File: src/rtl/calc_pkg.sv
// Shared constants, operator encodings and sequencer state type for the calculator ALU.
package calc_pkg;

    localparam int WIDTH = 16;

    localparam logic [2:0] OP_ADD = 3'b001;
    localparam logic [2:0] OP_SUB = 3'b010;
    localparam logic [2:0] OP_MUL = 3'b100;

    typedef enum logic [2:0] {
        IDLE,
        LOAD,
        EXEC,
        MUL,
        FIN
    } alu_state_t;

endpackage

File: src/rtl/calc_mul_core.sv
// Iterative unsigned shift-add multiplier: one partial product per step, magnitudes only.
module calc_mul_core #(
    parameter int WIDTH = 16
) (
    input  logic                 clk,
    input  logic                 rst,
    input  logic                 load,
    input  logic                 step,
    input  logic [WIDTH-1:0]     mag_a,
    input  logic [WIDTH-1:0]     mag_b,
    output logic [2*WIDTH-1:0]   product
);

    logic [2*WIDTH-1:0] mcand_q, mcand_d;
    logic [WIDTH-1:0]   mplier_q, mplier_d;
    logic [2*WIDTH-1:0] acc_q, acc_d;

    always_comb begin
        mcand_d  = mcand_q;
        mplier_d = mplier_q;
        acc_d    = acc_q;
        if (load) begin
            mcand_d  = {{WIDTH{1'b0}}, mag_a};
            mplier_d = mag_b;
            acc_d    = '0;
        end else if (step) begin
            if (mplier_q[0]) begin
                acc_d = acc_q + mcand_q;
            end
            mcand_d  = mcand_q << 1;
            mplier_d = mplier_q >> 1;
        end
    end

    always_ff @(posedge clk or posedge rst) begin
        if (rst) begin
            mcand_q  <= '0;
            mplier_q <= '0;
            acc_q    <= '0;
        end else begin
            mcand_q  <= mcand_d;
            mplier_q <= mplier_d;
            acc_q    <= acc_d;
        end
    end

    assign product = acc_q;

endmodule

File: src/rtl/calc_alu_sequencer.sv
// Multi-cycle signed add/sub/mul engine with done pulse and overflow/error flags.
// Build option: define CALC_ALU_SAT_EN to saturate the result on overflow instead of wrapping.
//
// state | meaning
// IDLE  | waiting for start; last result/flags held
// LOAD  | decode latched op; load multiplier magnitudes for mul
// EXEC  | single-cycle add/sub, result registered
// MUL   | one shift-add per cycle; extra cycle at count==WIDTH resolves sign/overflow
// FIN   | done pulse, then back to IDLE
module calc_alu_sequencer
    import calc_pkg::*;
#(
    parameter int WIDTH  = calc_pkg::WIDTH,
    parameter int ITER_W = $clog2(WIDTH) + 1
) (
    input  logic             clk,
    input  logic             RST,
    input  logic             start,
    input  logic [2:0]       op,
    input  logic [WIDTH-1:0] operand_a,
    input  logic [WIDTH-1:0] operand_b,
    output logic             busy,
    output logic             done,
    output logic [WIDTH-1:0] result,
    output logic             overflow,
    output logic             err
);

    localparam logic [2*WIDTH-1:0] MAX_POS     = {{(WIDTH+1){1'b0}}, {(WIDTH-1){1'b1}}};
    localparam logic [2*WIDTH-1:0] MAX_NEG_MAG = MAX_POS + 1'b1;

    alu_state_t         state_q, state_d;
    logic [WIDTH-1:0]   a_q, a_d, b_q, b_d;
    logic [2:0]         op_q, op_d;
    logic               sign_q, sign_d;
    logic [ITER_W-1:0]  cnt_q, cnt_d;
    logic [WIDTH-1:0]   result_q, result_d;
    logic               overflow_q, overflow_d;
    logic               err_q, err_d;

    logic               mul_load, mul_step;
    logic [WIDTH-1:0]   mag_a, mag_b;
    logic [2*WIDTH-1:0] product, neg_product;
    logic [WIDTH:0]     sum_ext;
    logic               mul_ovf;

    // Wrap by default; with saturation, clamp toward the sign of the true result.
    function automatic logic [WIDTH-1:0] final_value(input logic [WIDTH-1:0] wrapped,
                                                     input logic ovf, input logic neg);
`ifdef CALC_ALU_SAT_EN
        if (ovf) begin
            return neg ? {1'b1, {(WIDTH-1){1'b0}}} : {1'b0, {(WIDTH-1){1'b1}}};
        end
        return wrapped;
`else
        return (ovf & neg & 1'b0) ? '0 : wrapped;
`endif
    endfunction

    assign mag_a = a_q[WIDTH-1] ? WIDTH'(-a_q) : a_q;
    assign mag_b = b_q[WIDTH-1] ? WIDTH'(-b_q) : b_q;

    calc_mul_core #(.WIDTH(WIDTH)) u_mul_core (
        .clk     (clk),
        .rst     (RST),
        .load    (mul_load),
        .step    (mul_step),
        .mag_a   (mag_a),
        .mag_b   (mag_b),
        .product (product)
    );

    assign neg_product = -product;
    assign mul_ovf     = sign_q ? (product > MAX_NEG_MAG) : (product > MAX_POS);
    assign sum_ext     = (op_q == OP_SUB) ? ({a_q[WIDTH-1], a_q} - {b_q[WIDTH-1], b_q})
                                          : ({a_q[WIDTH-1], a_q} + {b_q[WIDTH-1], b_q});

    always_comb begin
        state_d    = state_q;
        a_d        = a_q;
        b_d        = b_q;
        op_d       = op_q;
        sign_d     = sign_q;
        cnt_d      = cnt_q;
        result_d   = result_q;
        overflow_d = overflow_q;
        err_d      = err_q;
        mul_load   = 1'b0;
        mul_step   = 1'b0;

        case (state_q)
            IDLE: begin
                if (start) begin
                    a_d        = operand_a;
                    b_d        = operand_b;
                    op_d       = op;
                    result_d   = '0;
                    overflow_d = 1'b0;
                    err_d      = 1'b0;
                    state_d    = LOAD;
                end
            end
            LOAD: begin
                case (op_q)
                    OP_ADD, OP_SUB: state_d = EXEC;
                    OP_MUL: begin
                        mul_load = 1'b1;
                        sign_d   = a_q[WIDTH-1] ^ b_q[WIDTH-1];
                        cnt_d    = '0;
                        state_d  = MUL;
                    end
                    default: begin
                        err_d      = 1'b1;
                        result_d   = '0;
                        overflow_d = 1'b0;
                        state_d    = FIN;
                    end
                endcase
            end
            EXEC: begin
                // Signed overflow shows as disagreement between the extended sign and result MSB.
                overflow_d = sum_ext[WIDTH] ^ sum_ext[WIDTH-1];
                result_d   = final_value(sum_ext[WIDTH-1:0], overflow_d, sum_ext[WIDTH]);
                state_d    = FIN;
            end
            MUL: begin
                if (cnt_q == ITER_W'(WIDTH)) begin
                    overflow_d = mul_ovf;
                    result_d   = final_value(sign_q ? neg_product[WIDTH-1:0] : product[WIDTH-1:0],
                                             mul_ovf, sign_q);
                    state_d    = FIN;
                end else begin
                    mul_step = 1'b1;
                    cnt_d    = cnt_q + 1'b1;
                end
            end
            FIN:     state_d = IDLE;
            default: state_d = IDLE;
        endcase
    end

    always_ff @(posedge clk or posedge RST) begin
        if (RST) begin
            state_q    <= IDLE;
            a_q        <= '0;
            b_q        <= '0;
            op_q       <= '0;
            sign_q     <= 1'b0;
            cnt_q      <= '0;
            result_q   <= '0;
            overflow_q <= 1'b0;
            err_q      <= 1'b0;
        end else begin
            state_q    <= state_d;
            a_q        <= a_d;
            b_q        <= b_d;
            op_q       <= op_d;
            sign_q     <= sign_d;
            cnt_q      <= cnt_d;
            result_q   <= result_d;
            overflow_q <= overflow_d;
            err_q      <= err_d;
        end
    end

    assign busy     = (state_q != IDLE);
    assign done     = (state_q == FIN);
    assign result   = result_q;
    assign overflow = overflow_q;
    assign err      = err_q;

endmodule
File: config.mk
export PLATFORM = asap7
export DESIGN_NAME = calc_alu_sequencer
export DESIGN_NICKNAME = d
export VERILOG_FILES = /design/src/rtl/calc_pkg.sv /design/src/rtl/calc_mul_core.sv /design/src/rtl/calc_alu_sequencer.sv
export SDC_FILE = /design/constraint.sdc
export NUM_CORES = 1
export LEC_CHECK = 0
export BUFFER_PORTS_ARGS = -buffer_cell BUFx4_ASAP7_75t_R
export CAP_MARGIN = 20
export CELL_PAD_IN_SITES_DETAIL_PLACEMENT = 1
export CELL_PAD_IN_SITES_GLOBAL_PLACEMENT = 2
export CORE_MARGIN = 1.5
export CORE_UTILIZATION = 42
export CORNER = BC
export CTS_CLUSTER_SIZE = 20
export DETAILED_ROUTE_END_ITERATION = 10
export GPL_TIMING_DRIVEN = 1
export PLACE_DENSITY_LB_ADDON = 0.1
export SETUP_SLACK_MARGIN = 2.0
export SLEW_MARGIN = 25
export SYNTH_ARGS = -nofsm -noshare
export SYNTH_HDL_FRONTEND = slang
export SYNTH_HIERARCHICAL = 1
export SYNTH_MINIMUM_KEEP_SIZE = 0
export SYNTH_SLANG_ARGS = --single-unit
File: constraint.sdc
# times in ps, capacitances in fF
create_clock -name clk -period 410 [get_ports clk]
set_input_delay 0 -clock clk [delete_from_list [all_inputs] [get_ports clk]]
set_output_delay 0 -clock clk [all_outputs]
set_load 1 [all_outputs]
Word level (Yosys, flattened, before mapping) --
Index checks and enable logic that the tools add are counted.
Cells by class: equal/unequal tests 13, reduce and logical (&&, ||, !) cells 16, bitwise operators 2, $add $sub $neg 7, $lt $le $gt $ge 2, mux-type cells 33
Operators with widths (number):
- 2-to-1 mux 32 bit | 5
- 2-to-1 mux 16 bit | 8
- one-hot mux 16 bit (4 select lines) | 1
- negator 16 bit | 3
- adder 32 bit | 1
- > comparator 32 x 15 -> 1 bit (second input constant) | 1
- > comparator 32 x 16 -> 1 bit (second input constant) | 1
- adder 16 x 16 -> 17 bit | 1
- 2-to-1 mux 17 bit | 1
- subtractor 16 x 16 -> 17 bit | 1
- one-hot mux 3 bit (4 select lines) | 1
- 2-to-1 mux 5 bit | 2
- != test 2 bit (second input constant) | 5
- one-hot mux 5 bit (2 select lines) | 1
- equality test 3 x 2 -> 1 bit (second input constant) | 3
- 2-to-1 mux 1 bit | 9
- AND reduction 2 bit | 4
- nonzero test 2 bit | 4
- equality test 3 x 1 -> 1 bit (second input constant) | 2
- equality test 3 bit (second input constant) | 2
- 2-to-1 mux 3 bit | 2
- one-hot mux 3 bit (2 select lines) | 1
- AND reduction 3 bit | 2
- adder 5 x 1 -> 5 bit (second input constant) | 1
- 10 further kinds | 11
Storage, ports and cells: output and inout bits 20, register bits after elaboration 142, input port bits 38, logic and storage cells 85

Depth between registers and ports, before layout --
Gate-level depths: netlist of the first run.
word-level depth 5, depth in mapped cells 16, mapped depth without buffers 15

By module --
The synthesis of the first run kept the hierarchy.
By module, submodules not included:
- calc_mul_core | seq. area each 30.326 µm², times used 1, cells each 758, area an instance 97.249 µm²
- calc_alu_sequencer | seq. area each 23.503 µm², times used 1, cells each 650, area an instance 84.914 µm²

Worst setup path after synthesis of the first run --
Ideal clock, no wire load.
path kind reg-to-reg, start point register op_q[2], end point register result_q[13] (netlist: result[13]), data arrival time 365.6 ps, clock period less this slack 380.4 ps, library setup time 14.7 ps, slack 29.6 ps, buffers on the path 1, stages on the path, launching flop included 17, required time 395.3 ps, cell sequence DFFASRHQNx1 INVx1 OR3x1 BUFx6f AND2x2 XNOR2x2 FAx1 FAx1 INVx1 MAJx2 MAJx2 AOI211x1 OAI21x1 OA222x2 MAJx2 XOR2x2 AO21x1
On the way: cells in the longest elaborated chain, start to end 4, elaborated cells on any way between the ends 8, those cells by class 4 x eq/ne; 2 x mux; 2 x reduce/logical
Ends and longest elaborated chain:
- start, declared | line calc_alu_sequencer.sv:34 | logic [2:0] op_q, op_d;
- start signal, assigned | line calc_alu_sequencer.sv:157 | op_q <= op_d;
- equality test 3 x 2 -> 1 bit, or another cell as far along | line calc_alu_sequencer.sv:75, calc_alu_sequencer.sv:104
- OR reduction 3 bit (no line)
- != test 2 bit (no line)
- AND reduction 4 bit (no line)
- end signal, assigned | line calc_alu_sequencer.sv:160 | result_q <= result_d;
- end, declared | line calc_alu_sequencer.sv:37 | logic [WIDTH-1:0] result_q, result_d;
Parallel ways exist; a longest one is shown, timed or not. A chain may end at the register's enable or synchronous reset.

Final worst setup path of the first run --
start point register b_q[0], end point register overflow_q (netlist: overflow)
On the way: cells in the longest elaborated chain, start to end 4, elaborated cells on any way between the ends 5, those cells by class 2 x add/sub; 2 x mux; 1 x bitwise
Ends and longest elaborated chain:
- start, declared | line calc_alu_sequencer.sv:33 | logic [WIDTH-1:0] a_q, a_d, b_q, b_d;
- start signal, assigned | line calc_alu_sequencer.sv:146 | b_q <= '0;
- start signal, assigned | line calc_alu_sequencer.sv:156 | b_q <= b_d;
- adder 16 x 16 -> 17 bit or subtractor 16 x 16 -> 17 bit (tied branches) | line calc_alu_sequencer.sv:76, calc_alu_sequencer.sv:75
- 2-to-1 mux 17 bit * | line calc_alu_sequencer.sv:75 | assign sum_ext = (op_q == OP_SUB) ? ({a_q[WIDTH-1], a_q} - {b_q[WIDTH-1], b_q})
- bitwise XOR 1 bit * | line calc_alu_sequencer.sv:122 | overflow_d = sum_ext[WIDTH] ^ sum_ext[WIDTH-1];
- one-hot mux 1 bit (4 select lines) * | line calc_alu_sequencer.sv:91 | case (state_q)
- end signal, assigned | line calc_alu_sequencer.sv:161 | overflow_q <= overflow_d;
- end, declared | line calc_alu_sequencer.sv:38 | logic overflow_q, overflow_d;
Every way passes the cells marked *; elsewhere a longest branch is shown, timed or not.

==> flow_summary_export.csv, run 1 <==
group,metric,value,unit
global_routing,grtUsageTotal,10.6,%
synthesis,synth_top_area_share,29.6,%
worst_setup_path,cp_slowest_cell,"DFFASRHQNx1",
sta,hold_ws,6.39,ps
synthesis,avgSynthCellArea,0.129,um^2
layout,layout.nets,1752,
floorplanning,fp.dieH,23.8,um
worst_setup_path,crit_path_cell_trace,"AND4x1 -> BUFx3 -> AO31x2 -> XOR2x2 -> XNOR2x2 -> OA31x2 -> OA21x2 -> OA211x2 -> XNOR2x1 -> XNOR2x1 -> XNOR2x1 -> AO221x2",
worst_setup_path,arrival,440,ps
layout,final_util,49.4,%
route,top_layer,"M5",
sta,fin_crit,388,ps
layout,layout_commonest_cell,"BUFx2",
floorplanning,core,427,um^2
clock_tree,path_clk_slew,13,ps
power,ir_drop,6.10,mV
power,p_leak,0.127,uW
worst_setup_path,setup.worst_path.class,"reg -> reg",
sta,clock_skew,6.67,ps
sta,max_freq,2570,MHz
sta,grt_setup_unrepaired,"no",
worst_setup_path,endpoint_kind,"register",
clock_tree,cts-root-buf,"BUFx4",
route,route.vias.total,14100,
synthesis,synthArstFlopShare,100,%
sta,drv_slew,0,
layout,insertedDiodeCount,0,
layout,n_fill_cell,2997,
route,wl_m2,1890,um
worst_setup_path,worst-path-buf-inv,1,
synthesis,synthFlopType,"DFFASRHQNx1",
worst_setup_path,cp_top_family,"compound AO/OA/AOI/OAI gates",
layout,layout_common_cells,"BUFx2, DFFASRHQNx1, TIEHIx1, INVx1, NAND2x1",
floorplanning,io_pins,58,
worst_setup_path,cp_common_cell,"XNOR2x1",
placed_design,place_congestion,0.574,
layout,final_cell_area,211,um^2
clock_tree,cts_tree,"done",
synthesis,yosysTopAreaCell,"DFFASRHQNx1",
sta,finalSetupViolations,0,
route,dr_wl_m3,2630,um
floorplanning,core.rowCount,76,
placed_design,postPlaceCellArea,193,um^2
synthesis,ys_ff_latch,142,
route,drtPass1Iterations,4,
sta,slew_headroom,41.1,%
sta,worstMarginPinSlew,188,ps
min_path,hp-class,"in -> async",
clock_tree,cts_buffer_depth,2,
flow_run,cap_violations,0,
worst_setup_path,cpPeakStageDelay,60,ps
route,drcViolationCount,0,
route,vias_per_cell,7.52,
route,wl_per_cell,2.62,um
global_routing,grt_first_pass_wirelength,7460,um
synthesis,synth_area_leaders,"DFFASRHQNx1, XNOR2x2, NAND2x1",
sta,hold_viol,0,
layout,area_growth_syn_to_layout,15.7,%
layout,drive_gt1_share,44.6,%
floorplanning,die_width,23.8,um
global_routing,grt_max_degree,59,
synthesis,yosysWarnings,33,
sta,final.setup.tns,0,ps
clock_tree,cts_buffers,17,
synthesis,synth.cell_area,182,um^2
synthesis,synth.distinct_cells,51,
global_routing,grt_pass1_vias,13200,
clock_tree,clock_sinks,142,
floorplanning,initial_core_util,42.7,%
clock_tree,clkLatencyLatePin,69,ps
route,drt_iter0_drc,190,
placed_design,hpwlAfterDp,3620,um
worst_setup_path,cp.required,462,ps
global_routing,overflow,0,
synthesis,synth.yosys.seq_area_share,29.6,%
clock_tree,cts_setup_buffers,0,
run_status,status,"finished, final reports clean",
placed_design,port_buffers,57,
sta,fin_crit_sh,94.7,%
route,wl_m4,310,um
worst_setup_path,worst_setup_path_start_kind,"register",
power,power_density,24600,nW/um^2
route,ant_nets,0,
route,wl,4910,um
synthesis,syn_inst,1408,
clock_tree,ctsHtreeMaxLevel,4,
floorplanning,dieArea,568,um^2
worst_setup_path,worst-path-max-fanout,11,
power,total_power,5190,uW
worst register-to-register path: cells and delay by family (launching register included):
| kind | cells | stage delay (ps) |
|---|---|---|
| xor+xnor | 5 | 106 |
| compound gates | 5 | 117 |
| flops | 1 | 60 |
| simple gates | 1 | 56 |
| buf+inv | 1 | 31 |
path summary, 6_finish.rpt:
| path | startpoint | to | slack [ps] | depth (start not counted) |
|---|---|---|---|---|
| max in group asynchronous | RST | u_mul_core/product[16]$_DFFE_PP0P_ | 326 | 7 |
| min in group clk | operand_b[11] | b_q[11]$_DFFE_PP0P_ | 8 | 7 |
| min reg2reg | result[4]$_DFFE_PP0P_ | result[4]$_DFFE_PP0P_ | 41 | 1 |
| max reg2reg | b_q[0]$_DFFE_PP0P_ | overflow$_DFFE_PP0P_ | 22 | 12 |
| max | b_q[0]$_DFFE_PP0P_ | overflow$_DFFE_PP0P_ | 22 | 12 |
| min | RST | u_mul_core/mplier_q[15]$_DFFE_PP0P_ | 6 | 6 |
sequential cells by signal, summed over array words and instances, names as in the netlist:
signal,count
sign_q,1
u_mul_core/mcand_q,32
result,16
err,1
u_mul_core/product,32
op_q,3
a_q,16
b_q,16
cnt_q,5
state_q,3
u_mul_core/mplier_q,16
overflow,1
power by group:
part | switching, uW | internal (uW) | total [uW]
logic | 1550 | 1940 | 3490
registers | 375 | 814 | 1190
clock network | 249 | 269 | 518
Yosys cell counts, drive strengths merged (3+ instances only):
master and instances:
XOR2 53, AO32 4, OA33 3, OR5 5, OR2 66, AND2 56
OA21 106, OA22 6, OR4 16, AOI211 8, OAI22 4, AOI22 4
NOR2 53, NAND3 8, NOR3 5, XNOR2 79, OAI21 31, AND5 6
BUF 105, DFFASRHQN 142, NAND2 125, MAJ 23, AO31 8, AOI21 23
OA31 3, AO211 3, OR3 49, AOI221 4, INV 140, OA221 3
AO221 17, AND3 62, AO21 83, AND4 19, OA211 70, AO22 8
FA 3
routing by layer:
layer	up-vias	track usage (%)
M7	-	0
M6	0	0
M5	0	1.97
M4	64	2.63
M3	575	23.4
M2	8201	22.9
M1	5269	-
metrics by stage:
step	instances	setup slack [ps]
after detailed placement	1685	30.0
after floorplan	1548	29.6
after global routing	1876	9.36
after global placement	1685	32.9
final	1876	21.6
after CTS	1875	24.7
cell families (layout without fill, tap and decap cells):
logic type	Yosys count	after routing	synth area share, %
compound gates	391	391	25.1
simple gates	470	470	23.8
buf+inv	245	421	7.93
fa+ha+maj	26	26	1.99
other cells	2	142	0.0480
flops	142	142	29.6
xor+xnor	132	132	11.6
repair_timing:
item | in CTS | in global routing
endpoints found under the hold margin | 118 | 0
hold buffers | 158 | 0
resized for setup | 0 | 0
cell type report:
| cell class | instances | area (um^2) | share of cell area, % |
|---|---|---|---|
| clock buffers | 19 | 3.62 | 1.72 |
| clock inverters | 13 | 2.11 | 1.00 |
| well taps | 152 | 4.43 | 2.10 |
| multi-input cells | 1019 | 114 | 54.0 |
| repair buffers | 249 | 20.6 | 9.77 |
| inverters | 140 | 6.18 | 2.93 |
| tie cells | 142 | 6.21 | 2.95 |
| flip-flops and latches | 142 | 53.8 | 25.5 |
(Power assumes the default switching activity.)
==> run 2: changes to the inputs <==
--- a/config.mk
+++ b/config.mk
@@ -7,15 +7,12 @@
 export LEC_CHECK = 0
 export BUFFER_PORTS_ARGS = -buffer_cell BUFx4_ASAP7_75t_R
 export CAP_MARGIN = 20
-export CELL_PAD_IN_SITES_DETAIL_PLACEMENT = 1
-export CELL_PAD_IN_SITES_GLOBAL_PLACEMENT = 2
 export CORE_MARGIN = 1.5
-export CORE_UTILIZATION = 42
+export CORE_UTILIZATION = 45
 export CORNER = BC
 export CTS_CLUSTER_SIZE = 20
 export DETAILED_ROUTE_END_ITERATION = 10
 export GPL_TIMING_DRIVEN = 1
-export PLACE_DENSITY_LB_ADDON = 0.1
 export SETUP_SLACK_MARGIN = 2.0
 export SLEW_MARGIN = 25
 export SYNTH_ARGS = -nofsm -noshare
==> run 2 against run 1 <==
  * Count of clock-buffer cells in the layout increased by 1
  * Sequential power about the same
  * Global-route usage shrank 0.79 points
  * Power fell by 1.3%
  * Clock power is essentially flat
  * First-iteration DRC count up 100%
  * Highest routed layer unchanged
==> flow_summary_export.csv, run 2 (synthesis results as in run 1) <==
group,metric,value,unit
layout,n_fill_cell,2215,
route,drcViolationCount,0,
layout,insertedDiodeCount,0,
power,internal-power,3020,uW
floorplanning,initial_core_util,45.4,%
layout,multi_input_area,114,um^2
clock_tree,path_clk_slew,13,ps
worst_setup_path,crit_path_cell_trace,"AND4x1 -> AND2x2 -> AO21x1 -> XNOR2x2 -> OR3x1 -> OR5x1 -> OA211x2 -> XNOR2x1 -> XNOR2x1 -> XNOR2x1 -> AO221x2",
min_path,holdPathStages,5,
global_routing,grt_pass1_vias,12500,
route,vias_per_cell,7.40,
sta,hold_viol,0,
floorplanning,io_pins,58,
power,p_leak,0.128,uW
global_routing,grt_max_degree,63,
floorplanning,core.rowCount,74,
sta,finalSetupViolations,0,
sta,worstMarginPinSlew,137,ps
worst_setup_path,worst-path-buf-inv,0,
placed_design,dpl.cell_count,1678,
route,drtPass1Iterations,4,
clock_tree,cts_buffers,17,
power,p_comb_share,66.6,%
clock_tree,ctsHtreeMaxLevel,4,
global_routing,grt_first_pass_wirelength,6620,um
global_routing,grtUsageTotal,9.78,%
floorplanning,die_width,23.1,um
sta,slew_headroom,57.2,%
route,route.vias.total,13800,
placed_design,hpwlAfterDp,3180,um
placed_design,port_buffers,57,
layout,final_cell_area,210,um^2
sta,clock_skew,5.65,ps
worst_setup_path,endpoint_kind,"register",
layout,layout_common_cells,"BUFx2, DFFASRHQNx1, TIEHIx1, INVx1, NAND2x1",
worst_setup_path,path_depth,11,
power,ir_drop,6.03,mV
floorplanning,dieArea,534,um^2
floorplanning,core,401,um^2
route,wl,4280,um
clock_tree,cts_resized,0,
power,clkPwrFrac,10.1,%
worst_setup_path,cp_slowest_cell,"DFFASRHQNx1",
route,drt_iter0_drc,380,
layout,layout_commonest_cell,"BUFx2",
layout,drive_gt1_share,44.5,%
worst_setup_path,cpPeakStageDelay,60,ps
clock_tree,clock_sinks,142,
layout,layout.nets,1751,
sta,max_freq,2600,MHz
sta,fin_crit_sh,93.8,%
layout,regArea,53.8,um^2
worst_setup_path,worst_setup_path_start_kind,"register",
route,ant_nets,0,
power,pwr-share-seq,23.3,%
min_path,hp-class,"in -> reg",
flow_run,cap_violations,0,
sta,drv_slew,0,
layout,final_cells,1870,
clock_tree,clkLatencyLatePin,68,ps
worst_setup_path,cp_top_family,"simple AND/OR/NAND/NOR gates",
layout,area_growth_syn_to_layout,15.3,%
worst_setup_path,setup.worst_path.class,"reg -> reg",
sta,final.setup.tns,0,ps
power,p_sw,2110,uW
worst_setup_path,r2r_cells,11,
power,power_density,24400,nW/um^2
worst_setup_path,r2r_slack,25,ps
placed_design,postPlaceCellArea,193,um^2
clock_tree,cts_tree,"done",
placed_design,place_congestion,0.584,
sta,fin_crit,385,ps
sta,grt_setup_unrepaired,"no",
global_routing,overflow,0,
run_status,status,"finished, final reports clean",
clock_tree,cts_buffer_depth,2,
floorplanning,fp.dieH,23.1,um
worst_setup_path,arrival,435,ps
layout,final_util,52.3,%
worst_setup_path,worst-path-max-fanout,12,
worst_setup_path,cp.required,461,ps
route,wl_per_cell,2.29,um
power,netSwitchingFraction,41.1,%
clock_tree,cts-root-buf,"BUFx4",
worst_setup_path,cp_common_cell,"XNOR2x1",
-- run 2: power by group through the flow --
stage	logic (uW)	clock network [uW]	registers [uW]
finish	3420	515	1190
CTS	3410	521	1190
floorplan	3160	0	988
global route	3550	541	1220
global placement	3270	0	1200
detailed placement	3280	0	1200
-- run 2: per-layer routing --
layer / track usage [%] / wire length [um]
M4: 2.14 / 307
M5: 2.07 / 66
M3: 20.2 / 2190
M7: 0 / 0
M2: 23.0 / 1720
M6: 0 / 0
-- run 2: final cells by class --
type                       instances  area share (%)
multi-input combinational       1019            54.2
timing repair buffer             248            9.84
sequential                       142            25.6
tap                              148            2.05
clock inverter                    11           0.562
inverter                         140            2.94
clock buffer                      20            1.85
tie                              142            2.96
-- run 2: tightest hold or removal path, cell delays in order --
cell,delay (ps)
BUFx2,10
BUFx4,17
BUFx2,14
AND2x2,33
AOI21x1,12
-- run 2: path summary, 6_finish.rpt --
kind | start | to
worst max-delay path | b_q[0]$_DFFE_PP0P_ | overflow$_DFFE_PP0P_
worst min-delay path | start | err$_DFFE_PP0P_
worst max register to register | b_q[0]$_DFFE_PP0P_ | overflow$_DFFE_PP0P_
worst min register to register | result[4]$_DFFE_PP0P_ | result[4]$_DFFE_PP0P_
max in group asynchronous | RST | u_mul_core/product[0]$_DFFE_PP0P_
min in group asynchronous | RST | u_mul_core/product[27]$_DFFE_PP0P_
-- run 2: per-stage QoR --
step | setup slack, ps | power, uW | hold slack, ps
after floorplan | 29.6 | 4150 | 4.88
after global placement | 34.2 | 4470 | 21.8
after detailed placement | 30.6 | 4480 | 21.9
after CTS | 24.7 | 5120 | 1.51
after global routing | 16.9 | 5310 | 4.25
final | 25.5 | 5130 | 8.98
-- run 2: what timing repair did --
action / in CTS / in global routing
hold endpoints to repair: 123 / 14
setup buffers: 0 / 0
hold buffers: 157 / 2
==> run 3: changes to the inputs <==
--- a/config.mk
+++ b/config.mk
@@ -12,8 +12,10 @@
 export CORNER = BC
 export CTS_CLUSTER_SIZE = 20
 export DETAILED_ROUTE_END_ITERATION = 10
+export GPL_ROUTABILITY_DRIVEN = 0
 export GPL_TIMING_DRIVEN = 1
 export SETUP_SLACK_MARGIN = 2.0
+export SKIP_LAST_GASP = 1
 export SLEW_MARGIN = 25
 export SYNTH_ARGS = -nofsm -noshare
 export SYNTH_HDL_FRONTEND = slang
==> constraint.sdc (replaced) <==
# times in ps, capacitances in fF
create_clock -name clk -period 480 [get_ports clk]
set_input_delay 0 -clock clk [delete_from_list [all_inputs] [get_ports clk]]
set_output_delay 0 -clock clk [all_outputs]
set_load 1 [all_outputs]
==> run 3 against run 2 <==
  * Via count fell by 0.20%
  * Power shrank 15%
  * Final cell count fell by 1.0%
  * Critical endpoint is now result[13]$_DFFE_PP0P_
  * Largest cell class unchanged
==> flow_summary_export.csv, run 3 (synthesis results as in run 1) <==
group,metric,value,unit
route,wl_per_cell,2.29,um
route,wl,4240,um
worst_setup_path,arrival,460,ps
global_routing,grt_max_degree,59,
worst_setup_path,cp_common_cell,"MAJx2",
power,p_comb_share,65.4,%
layout,final_cells,1851,
floorplanning,io_pins,58,
worst_setup_path,cpPeakStageDelay,57,ps
floorplanning,die_width,23.1,um
power,pwr-share-seq,24.2,%
sta,clock_skew,6.61,ps
clock_tree,cts_buffers,17,
placed_design,hpwlAfterDp,3170,um
global_routing,grt_first_pass_wirelength,6560,um
sta,slew_headroom,43.6,%
worst_setup_path,cp.required,531,ps
route,vias_per_cell,7.46,
worst_setup_path,cp_slowest_cell,"DFFASRHQNx1",
placed_design,port_buffers,57,
clock_tree,clkLatencyLatePin,69,ps
worst_setup_path,endpoint_kind,"register",
floorplanning,dieArea,534,um^2
sta,worstMarginPinSlew,181,ps
layout,layout_commonest_cell,"BUFx2",
worst_setup_path,crit_path_cell_trace,"OR3x1 -> AND2x2 -> XNOR2x2 -> FAx1 -> FAx1 -> INVx1 -> MAJx2 -> MAJx2 -> AOI211x1 -> OAI21x1 -> OA222x2 -> MAJx2 -> XOR2x2 -> AO21x1",
floorplanning,core,401,um^2
route,drtPass1Iterations,4,
sta,grt_setup_unrepaired,"no",
layout,layout.nets,1731,
power,total_power,4360,uW
power,p_leak,0.126,uW
power,netSwitchingFraction,41.0,%
power,ir_drop,5.21,mV
floorplanning,fp.dieH,23.1,um
sta,finalSetupViolations,0,
sta,drv_slew,0,
run_status,status,"finished, final reports clean",
layout,drive_gt1_share,43.9,%
power,p_sw,1790,uW
flow_run,cap_violations,0,
worst_setup_path,worst_setup_path_start_kind,"register",
route,ant_nets,0,
global_routing,grtUsageTotal,9.67,%
global_routing,grt_use_m4,1.80,%
floorplanning,initial_core_util,45.4,%
layout,area_growth_syn_to_layout,14.2,%
clock_tree,path_clk_slew,13,ps
power,internal-power,2570,uW
sta,hold_viol,0,
power,power_density,20900,nW/um^2
power,clkPwrFrac,10.3,%
min_path,hp-class,"in -> reg",
global_routing,grt_busiest_layer,"M2",
clock_tree,cts_buffer_depth,2,
layout,layout_common_cells,"BUFx2, DFFASRHQNx1, TIEHIx1, INVx1, NAND2x1",
sta,fin_crit_sh,85.3,%
route,route.vias.total,13800,
global_routing,overflow,0,
route,drcViolationCount,0,
sta,fin_crit,409,ps
worst_setup_path,worst-path-max-fanout,11,
layout,insertedDiodeCount,0,
worst_setup_path,setup.worst_path.class,"reg -> reg",
clock_tree,cts-root-buf,"BUFx4",
global_routing,grt_pass1_vias,12300,
floorplanning,core.rowCount,74,
clock_tree,cts_tree,"done",
clock_tree,clock_sinks,142,
global_routing,grt.m3_usage,20.2,%
clock_tree,cts_resized,0,
clock_tree,cts_setup_buffers,0,
global_routing,m2_usage,22.3,%
placed_design,dpl.cell_count,1662,
sta,max_freq,2440,MHz
route,drt_iter0_drc,238,
clock_tree,hold_buffers,157,
clock_tree,ctsHtreeMaxLevel,4,
sta,final.setup.tns,0,ps
[run 3: changes by cell type in the layout (fill, tap and decap cells not counted)]
cell	before	now
BUFx12	0	2
BUFx16f	2	0
BUFx2	159	158
BUFx3	30	14
BUFx8	3	1
INVx3	4	5
INVx4	3	2
[run 3: worst paths after layout]
| check | startpoint | to | slack [ps] | depth (start not counted) |
|---|---|---|---|---|
| max | op_q[1]$_DFFE_PP0P_ | result[13]$_DFFE_PP0P_ | 71 | 14 |
| min reg2reg | result[4]$_DFFE_PP0P_ | result[4]$_DFFE_PP0P_ | 40 | 1 |
| min in group asynchronous | RST | result[4]$_DFFE_PP0P_ | 10 | 6 |
| max reg2reg | op_q[1]$_DFFE_PP0P_ | result[13]$_DFFE_PP0P_ | 71 | 14 |
| min | start | err$_DFFE_PP0P_ | 3 | 5 |
| max in group asynchronous | RST | u_mul_core/product[5]$_DFFE_PP0P_ | 356 | 6 |
[run 3: through the flow]
stage                     util (%)  instance area (um^2)  hold slack (ps)  setup slack [ps]
final                         51.8                   208             3.15              70.6
after CTS                     51.8                   208            0.190              74.0
after global placement        47.7                   191             21.7              83.3
after global routing          51.8                   208             1.97              58.5
after floorplan                  -                   188             4.88              99.6
after detailed placement      47.7                   191             21.8              78.6
[run 3: worst max-delay path, delay by kind of cell (launching register included)]
family	cells	cell delay, ps
XOR/XNOR	2	45
AO/OA/AOI/OAI	4	74
AND/OR/NAND/NOR	2	75
flip-flops	1	57
buffers and inverters	1	14
adder cells (fa/ha/maj)	5	124
[run 3: power groups by stage]
stage / Sequential (uW) / Clock (uW) / Combinational, uW
2_1_floorplan: 844 / 0 / 2700
3_3_place_gp: 1060 / 0 / 2730
3_5_place_dp: 1060 / 0 / 2740
4_1_cts: 1050 / 457 / 2850
5_1_grt: 1070 / 473 / 2960
6_report: 1050 / 451 / 2850
[run 3: final cells by class]
cell class | instances | area (um^2)
clock buffers | 21 | 4.08
clock inverters | 11 | 1.17
fillers | 2160 | 193
inverters | 140 | 6.18
multi-input cells | 1019 | 114
flip-flops and latches | 142 | 53.8
well taps | 148 | 4.32
tie cells | 142 | 6.21
repair buffers | 228 | 18.5
[run 3: metal layers]
metal / vias to the layer above / routed length [um]
M2: 7902 / 1700
M7: - / 0
M4: 71 / 270
M3: 599 / 2190
M6: 0 / 0
M5: 0 / 82
M1: 5230 / -
